### src/rtl/dot_product_mac_pkg.sv
// Shared FSM encoding and default parameter values for dot_product_mac.
package dot_product_mac_pkg;

    localparam int DEF_DATA_W = 8;
    localparam int DEF_DEPTH  = 16;
    localparam int DEF_ACC_W  = 32;
    localparam int DEF_SIGNED = 0;

    typedef logic [1:0] state_t;

    localparam state_t ST_IDLE   = 2'd0;
    localparam state_t ST_RUN    = 2'd1;
    localparam state_t ST_DRAIN  = 2'd2;
    localparam state_t ST_FINISH = 2'd3;

endpackage

### src/rtl/dp_operand_ram.sv
// Single-write, single-registered-read operand buffer; contents are never reset.
module dp_operand_ram #(
    parameter int DATA_W = 8,
    parameter int DEPTH  = 16,
    parameter int AW     = 4
) (
    input  logic              clk,
    input  logic              we,
    input  logic [AW-1:0]     waddr,
    input  logic [DATA_W-1:0] wdata,
    input  logic              re,
    input  logic [AW-1:0]     raddr,
    output logic [DATA_W-1:0] rdata
);

    logic [DATA_W-1:0] mem [DEPTH];

    always_ff @(posedge clk) begin
        if (we) mem[waddr] <= wdata;
        if (re) rdata <= mem[raddr];
    end

endmodule

### src/rtl/dot_product_mac.sv
// Buffered dot-product engine: RAM read -> product register -> accumulate.
// Define DOT_PRODUCT_MAC_SAT_EN for a saturating accumulator (default wraps).
module dot_product_mac
    import dot_product_mac_pkg::*;
#(
    parameter int DATA_W = DEF_DATA_W,
    parameter int DEPTH  = DEF_DEPTH,
    parameter int ACC_W  = DEF_ACC_W,
    parameter int SIGNED = DEF_SIGNED
) (
    input  logic                       clk,
    input  logic                       reset,
    input  logic                       wr_en,
    input  logic [$clog2(DEPTH)-1:0]   wr_addr,
    input  logic [DATA_W-1:0]          wr_data_a,
    input  logic [DATA_W-1:0]          wr_data_b,
    input  logic                       start,
    input  logic [$clog2(DEPTH):0]     len,
    output logic                       busy,
    output logic                       done,
    output logic [ACC_W-1:0]           result,
    output logic                       overflow
);

    localparam int   AW     = $clog2(DEPTH);
    localparam int   PW     = 2 * DATA_W;
    localparam int   STAGES = 1;
    localparam logic SGN    = (SIGNED != 0);
    localparam logic [AW:0] DEPTH_L = (AW+1)'(DEPTH);

    state_t            state;
    logic [AW-1:0]     rd_addr, last_addr;
    logic              drain_cnt;
    logic [STAGES:0]   vld_pipe;
    logic [ACC_W-1:0]  acc;
    logic [PW-1:0]     prod_q;

    logic              rd_en, wr_ok;
    logic [AW:0]       len_eff, len_m1;
    logic [DATA_W-1:0] a_dat, b_dat;
    logic [PW-1:0]     a_x, b_x, prod_d;
    logic [ACC_W:0]    acc_x, prod_x, sum;
    logic              add_ovf;
    logic [ACC_W-1:0]  sat_val, acc_nxt;

    assign busy    = (state != ST_IDLE);
    assign rd_en   = (state == ST_RUN);
    assign wr_ok   = wr_en && (state == ST_IDLE);
    assign len_eff = (len > DEPTH_L) ? DEPTH_L : len;
    assign len_m1  = len_eff - 1'b1;

    dp_operand_ram #(.DATA_W(DATA_W), .DEPTH(DEPTH), .AW(AW)) u_ram_a (
        .clk(clk), .we(wr_ok), .waddr(wr_addr), .wdata(wr_data_a),
        .re(rd_en), .raddr(rd_addr), .rdata(a_dat)
    );

    dp_operand_ram #(.DATA_W(DATA_W), .DEPTH(DEPTH), .AW(AW)) u_ram_b (
        .clk(clk), .we(wr_ok), .waddr(wr_addr), .wdata(wr_data_b),
        .re(rd_en), .raddr(rd_addr), .rdata(b_dat)
    );

    // Low PW bits of the product of sign/zero-extended operands give the exact product.
    assign a_x    = {{DATA_W{SGN & a_dat[DATA_W-1]}}, a_dat};
    assign b_x    = {{DATA_W{SGN & b_dat[DATA_W-1]}}, b_dat};
    assign prod_d = a_x * b_x;

    // One guard bit above ACC_W exposes carry-out (unsigned) or sign disagreement (signed).
    assign acc_x   = {SGN & acc[ACC_W-1], acc};
    assign prod_x  = {{(ACC_W+1-PW){SGN & prod_q[PW-1]}}, prod_q};
    assign sum     = acc_x + prod_x;
    assign add_ovf = SGN ? (sum[ACC_W] != sum[ACC_W-1]) : sum[ACC_W];
    assign sat_val = !SGN        ? {ACC_W{1'b1}} :
                     sum[ACC_W]  ? {1'b1, {(ACC_W-1){1'b0}}} :
                                   {1'b0, {(ACC_W-1){1'b1}}};

`ifdef DOT_PRODUCT_MAC_SAT_EN
    assign acc_nxt = overflow ? acc : (add_ovf ? sat_val : sum[ACC_W-1:0]);
`else
    assign acc_nxt = sum[ACC_W-1:0];
`endif

    always_ff @(posedge clk) begin
        if (vld_pipe[0]) prod_q <= prod_d;
    end

    always_ff @(posedge clk) begin
        if (reset) begin
            state     <= ST_IDLE;
            rd_addr   <= '0;
            last_addr <= '0;
            drain_cnt <= 1'b0;
            vld_pipe  <= '0;
            acc       <= '0;
            result    <= '0;
            overflow  <= 1'b0;
            done      <= 1'b0;
        end else begin
            done     <= 1'b0;
            vld_pipe <= {vld_pipe[STAGES-1:0], rd_en};
            if (vld_pipe[STAGES]) begin
                acc <= acc_nxt;
                if (add_ovf) overflow <= 1'b1;
            end
            case (state)
                ST_IDLE: begin
                    if (start) begin
                        acc       <= '0;
                        overflow  <= 1'b0;
                        rd_addr   <= '0;
                        last_addr <= len_m1[AW-1:0];
                        state     <= (len_eff == '0) ? ST_FINISH : ST_RUN;
                    end
                end
                ST_RUN: begin
                    if (rd_addr == last_addr) begin
                        state     <= ST_DRAIN;
                        drain_cnt <= 1'b0;
                    end else begin
                        rd_addr <= rd_addr + 1'b1;
                    end
                end
                ST_DRAIN: begin
                    if (drain_cnt) state <= ST_FINISH;
                    drain_cnt <= 1'b1;
                end
                ST_FINISH: begin
                    done   <= 1'b1;
                    result <= acc;
                    state  <= ST_IDLE;
                end
                default: state <= ST_IDLE;
            endcase
        end
    end

endmodule
### config.mk
export PLATFORM = asap7
export DESIGN_NAME = dot_product_mac
export DESIGN_NICKNAME = d
export VERILOG_FILES = /design/src/rtl/dot_product_mac_pkg.sv /design/src/rtl/dp_operand_ram.sv /design/src/rtl/dot_product_mac.sv
export SDC_FILE = /design/constraint.sdc
export NUM_CORES = 1
export LEC_CHECK = 0
export BUFFER_PORTS_ARGS = -buffer_cell BUFx2_ASAP7_75t_R
export CORE_MARGIN = 1.5
export CORE_UTILIZATION = 57
export CORNER = WC
export CTS_BUF_LIST = BUFx16f_ASAP7_75t_R
export CTS_CLUSTER_DIAMETER = 25
export DETAILED_ROUTE_END_ITERATION = 7
export PLACE_DENSITY = 0.83
export SLEW_MARGIN = 20
export SYNTH_ARGS = -nofsm -noshare
export SYNTH_HDL_FRONTEND = slang
export SYNTH_SLANG_ARGS = --single-unit
### constraint.sdc
# times in ps, capacitances in fF
create_clock -name clk -period 1090 [get_ports clk]
set_input_delay 0 -clock clk [delete_from_list [all_inputs] [get_ports clk]]
set_output_delay 0 -clock clk [all_outputs]
set_load 3 [all_outputs]
==> results of run 1 <==
==> worst min-delay path: cells and delay by family <==
kind            cells  cell delay (ps)
buf+inv             3               81
compound gates      1               26
simple gates        1               24
==> metrics by stage <==
step | area [sq um] | setup TNS (ps) | setup slack [ps] | cells | util, %
final | 300 | 0 | 29.4 | 2482 | 60.8
after global routing | 300 | -5.87 | -3.00 | 2482 | 60.8
after CTS | 298 | 0 | 0.739 | 2462 | 60.4
after detailed placement | 283 | 0 | 0.279 | 2352 | 57.3
after global placement | 283 | 0 | 21.6 | 2350 | 57.2
after floorplan | 285 | 0 | 35.6 | 2288 | -
==> layout by cell type, fill, tap and decap left out, types with 4 or more instances in the layout <==
| master | instances |
|---|---|
| BUFx6f | 4 |
| NAND2x1 | 240 |
| AND5x1 | 8 |
| OA21x2 | 173 |
| XNOR2x2 | 49 |
| AOI21x1 | 21 |
| AO21x1 | 253 |
| DFFHQNx1 | 363 |
| OR2x2 | 48 |
| OAI21x1 | 26 |
| XOR2x2 | 28 |
| BUFx3 | 6 |
| NOR2x1 | 182 |
| OR3x1 | 78 |
| OR4x1 | 16 |
| MAJx2 | 28 |
| BUFx16f | 27 |
| BUFx10 | 4 |
| INVx1 | 191 |
| AND3x1 | 55 |
| AND2x2 | 117 |
| FAx1 | 36 |
| OA211x2 | 125 |
| BUFx2 | 188 |
==> timing repair <==
action / CTS / global route
resized for setup: 0 / 2
hold endpoints to repair: 268 / 0
pin swaps: 3 / 6
hold buffers: 67 / 0
endpoints found under the setup margin: 3 / 3
setup buffers: 3 / 12
==> per-layer routing <==
metal / vias up / global-route usage (%)
M7: - / 0
M6: 0 / 0
M5: 0 / 1.92
M4: 108 / 1.39
M3: 969 / 22.1
M2: 10500 / 22.3
M1: 7436 / -
==> flip-flops by register name (all words and copies together) (netlist names) <==
register and cells:
acc 32, done 1, drain_cnt 1, last_addr 4, overflow 1, prod_q 16
rd_addr 4, result 32, state 2, u_ram_a.mem 128, u_ram_a.rdata 8, u_ram_b.mem 128
u_ram_b.rdata 8, vld_pipe 2
==> synthesized netlist by cell type (all sizes together) <==
cell and n:
FA 36, OR5 1, OAI21 26, NOR3 2, AO221 3, NAND2 240, AOI22 2, AO22 3
OA21 173, OA22 3, XOR2 28, XNOR2 51, OR3 78, DFFHQN 367, OA31 2, OA33 2
AND2 118, AO211 1, BUF 217, NOR2 182, AND3 56, AOI21 21, AOI211 2, INV 188
OR4 16, AO32 2, MAJ 28, OAI22 2, OA211 125, AND5 8, OA221 2, AND4 2
OR2 48, AO21 253
==> layout make-up <==
type	instances	share of cell area (%)
repair buffers	207	5.40
flip-flops and latches	367	35.7
multi-input cells	1516	51.2
inverters	188	2.75
clock inverters	13	0.495
clock buffers	27	2.88
well taps	164	1.59
==> cells by family after synthesis <==
group                    Yosys count  share of synthesized area [%]
AND/OR/NAND/NOR                  751                           23.3
flip-flops                       367                           37.5
adder cells (fa/ha/maj)           64                           3.87
XOR/XNOR                          79                           4.45
buffers and inverters            405                           8.50
AO/OA/AOI/OAI                    622                           22.3
==> path summary, 6_finish.rpt <==
check                                  startpoint                 to  slack (ps)  cells after the start
worst max register to register   u_ram_b.rdata[2]         prod_q[14]          29                     20
worst min-delay path                 wr_data_b[2]  u_ram_b.mem[9][2]           3                      5
worst max-delay path             u_ram_b.rdata[2]         prod_q[14]          29                     20
worst min register to register  u_ram_a.mem[5][7]  u_ram_a.mem[5][7]          78                      1
==> flow_metrics.tcl, run 1 <==
set metrics [dict create \
    outcome "completed" \
    mappedNetlistArea_sq_um 285 \
    vias 19000 \
    die_h_um 25.4 \
    critPathBufInv 6 \
    clockRootBuffer "BUFx16f" \
    antenna_cells 0 \
    rows 82 \
    setup_viol 0 \
    ys_ff_latch 367 \
    dp_hpwl_mm 3.48 \
    multi_input_area_sq_um 154 \
    max_stage_delay_ps 107 \
    syn_avg_cell_area_sq_um 0.125 \
    ant_nets 0 \
    cts_tree "built" \
    worst_pin_slew_ps 245 \
    min_period_over_period_pct 97.3 \
    hp-class "primary input to register" \
    clock.fmax_mhz 943 \
    hold_viol 0 \
    gp_congestion 0.556 \
    path_max_fanout 6 \
    required_ps 1173 \
    crit_arrival_ps 1144 \
    grt_usage_pct 9.93 \
    routed_wl_mm 5.45 \
    synth_top_cell_area_share_pct 37.5 \
    cpLargestDelayFamily "adder cells" \
    viasPerCell 7.67 \
    die_width_um 25.4 \
    fin_crit_ps 1061 \
    synth_cells 2288 \
    ys_types 39 \
    cpMostUsedCell "FAx1" \
    grt_max_degree 67 \
    htreeDepth 1 \
    core_area_sq_um 494 \
    cts-buffers-inserted 22 \
    layout-drive-gt1-share_pct 35.7 \
    area_delta_synth_final_pct 5.35 \
    post-route-drc-count 0 \
    cts_sinks 367 \
    wl_m4_um 465 \
    fillers 2340 \
    final_nets 2367 \
    topRoutingLayerUsed "M5" \
    wl_m2_mm 1.96 \
    yosysTopAreaCell "DFFHQNx1" \
    start_util_pct 57.7 \
    grt_pass1_wl_mm 8.60 \
    hold_ws_ps 2.82 \
    drt_pass1_iterations 4 \
    io_buffers 63 \
    drv_slew 0 \
    clk_pin_slew_worst_paths_ps 24 \
    drv_cap 0 \
    slowest_stage "DFFHQNx1" \
    wl_m3_mm 2.86 \
    ff_latch_area_sq_um 107 \
    die-area_sq_um 643 \
    cp-end-kind "register" \
    grt_overflow 0 \
    wl_per_cell_um 2.20 \
    grt_pass1_vias 17500 \
    max-slew-margin-rel_pct 23.5 \
    drt_iter0_drc 428 \
    synthTopCellsByArea "DFFHQNx1, AO21x1, NAND2x1" \
    worstSetupPathType "register to register" \
    skew_ps 13.5 \
    yosysSeqAreaShare_pct 37.5 \
    syn-num-nets 2353 \
    critPathLaunchType "register" \
    io_pins 64 \
    clk_latency_ps 110 \
    crit_path_cell_trace "BUFx2 -> BUFx2 -> NOR2x1 -> FAx1 -> INVx1 -> FAx1 -> INVx1 -> FAx1 -> INVx1 -> FAx1 -> BUFx3 -> AO22x1 -> OAI22x1 -> OA21x2 -> AO21x1 -> AO22x1 -> MAJx2 -> MAJx2 -> XOR2x2 -> AO21x1" \
    clock_path_buffers 3 \
    ys.warnings.count 1 \
]
Power of run 1 is not shown: default switching activity piles up to over one toggle a cycle in this logic, so the estimate is an artifact.
==> run 2: changes to the inputs <==
- BUFFER_PORTS_ARGS: -buffer_cell BUFx2_ASAP7_75t_R -> default
- CORE_UTILIZATION: 57 -> 58
- CTS_CLUSTER_SIZE: default -> 25
- DONT_BUFFER_PORTS: default -> 1
==> run 2 against run 1 <==
Effect of this change: die area down 1.5%; final cell count down 0.40%; sequential cell count did not move; critical path type unchanged; highest routed layer unchanged.
==> flow_metrics.tcl, run 2 (synthesis gave the netlist of run 1 again) <==
set metrics [dict create \
    layout.cells.most_common "DFFHQNx1" \
    wl_per_cell_um 2.16 \
    hold_viol 0 \
    startpoint "u_ram_b.rdata[2]" \
    clk_latency_ps 104 \
    final_nets 2370 \
    io_pins 64 \
    viasPerCell 7.60 \
    fin_crit_ps 1078 \
    routed_wl_mm 5.33 \
    r2r_start "u_ram_b.rdata[2]" \
    drv_slew 0 \
    critPathLaunchType "register" \
    clock_path_buffers 3 \
    die_width_um 25.2 \
    drt_pass1_iterations 5 \
    fin_ws_ps 12.3 \
    grt_pass1_vias 17300 \
    skew_ps 10.9 \
    ff_latch_area_sq_um 107 \
    crit_path_cell_trace "BUFx3 -> BUFx2 -> NOR2x1 -> FAx1 -> XOR2x2 -> FAx1 -> INVx1 -> FAx1 -> INVx1 -> FAx1 -> INVx1 -> FAx1 -> MAJx2 -> MAJx2 -> MAJx2 -> MAJx2 -> OA21x2 -> OA21x2 -> OAI22x1 -> MAJx2 -> NAND2x1 -> AOI22x1" \
    start_util_pct 58.9 \
    setup_viol 0 \
    worstHoldStart "len[1]" \
    clock.fmax_mhz 928 \
    rows 81 \
    vias 18800 \
    crit_arrival_ps 1153 \
    die_h_um 25.2 \
    layout_common_cells "DFFHQNx1, AO21x1, NAND2x1" \
    grt_pass1_wl_mm 8.47 \
    post-route-drc-count 0 \
    r2r_slack_ps 12 \
    grt_max_degree 88 \
    gp_congestion 0.546 \
    dp_hpwl_mm 3.37 \
    slowest_stage "FAx1" \
    die-area_sq_um 634 \
    hold_depth 4 \
    grt_usage_pct 9.80 \
    top_regs "u_ram_a.mem (128), u_ram_b.mem (128)" \
    critPathBufInv 5 \
    area_delta_synth_final_pct 4.99 \
    layout-drive-gt1-share_pct 35.6 \
    min_period_over_period_pct 98.9 \
    grt_overflow 0 \
    ant_nets 0 \
    path_max_fanout 6 \
    fillers 2241 \
    clockRootBuffer "BUFx16f" \
    cpLargestDelayFamily "adder cells" \
    hp-class "primary input to register" \
    worst_pin_slew_ps 248 \
    cp-end-kind "register" \
    io_buffers 0 \
    max_stage_delay_ps 111 \
    worstSetupPathType "register to register" \
    multi_input_area_sq_um 154 \
    drt_iter0_drc 431 \
    cts-buffers-inserted 18 \
    antenna_cells 0 \
    cts_sinks 367 \
    outcome "completed" \
    whs_endpoint "last_addr[1]" \
    max-slew-margin-rel_pct 22.4 \
    cts_tree "built" \
    worstReg2RegEnd "prod_q[15]" \
    clk_pin_slew_worst_paths_ps 27 \
    htreeDepth 1 \
    required_ps 1165 \
    ff2ff_path_depth 22 \
    drv_cap 0 \
    dpl_worst_slack_ps -1.56 \
    core_area_sq_um 484 \
]
[run 2: cell count changes in the layout (fill, tap and decap cells not counted), sizes merged]
cell,change
BUF,-2
INV,-6
[run 2: area by class of cell]
class / count / share of cell area (%)
multi-input cells: 1516 / 51.4
repair buffers: 214 / 6.23
inverters: 188 / 2.76
flip-flops and latches: 367 / 35.8
well taps: 162 / 1.58
clock buffers: 18 / 1.93
clock inverters: 7 / 0.307
[run 2: worst register-to-register path, delay by kind of cell (launching register included)]
| kind | cells | stage delay (ps) |
|---|---|---|
| buffers and inverters | 5 | 172 |
| AO/OA/AOI/OAI | 4 | 128 |
| AND/OR/NAND/NOR | 2 | 41 |
| adder cells (fa/ha/maj) | 10 | 538 |
| XOR/XNOR | 1 | 77 |
| flip-flops | 1 | 94 |
[run 2: metal layers]
layer / wire length (um) / vias to the layer above / GRT usage, %
M3: 2840 / 936 / 22.1
M2: 1900 / 10300 / 22.4
M5: 101 / 0 / 1.30
M6: 0 / 0 / 0
M1: - / 7429 / -
M7: 0 / - / 0
M4: 491 / 90 / 1.28
[run 2: worst max-delay path by stage]
| stage | end | slack (ps) | depth (start not counted) |
|---|---|---|---|
| 4_1_cts | prod_q[14] | 0.9 | 18 |
| 3_5_place_dp | prod_q[14] | -2 | 18 |
| 2_1_floorplan | prod_q[15] | 36 | 22 |
| 5_1_grt | prod_q[15] | -21 | 22 |
| 3_3_place_gp | prod_q[14] | 23 | 18 |
| 6_report | prod_q[15] | 12 | 22 |
[run 2: stage by stage]
step | hold slack (ps) | TNS, ps | utilization, % | cells | instance area, sq um
6_report | 6.43 | 0 | 61.8 | 2472 | 299
5_1_grt | 3.63 | -42.0 | 61.8 | 2472 | 299
4_1_cts | 2.28 | 0 | 60.5 | 2425 | 293
3_5_place_dp | -3.92 | -1.56 | 57.4 | 2283 | 278
3_3_place_gp | -4.56 | 0 | 57.4 | 2283 | 278
2_1_floorplan | 9.22 | 0 | - | 2288 | 285
[run 2: what timing repair did]
action | 4_1_cts | 5_1_grt
hold buffers | 117 | 7
resized for setup | 0 | 3
setup buffers | 0 | 18
endpoints found under the hold margin | 279 | 12
endpoints found under the setup margin | 0 | 3
Power of run 2 is left out for the same reason.
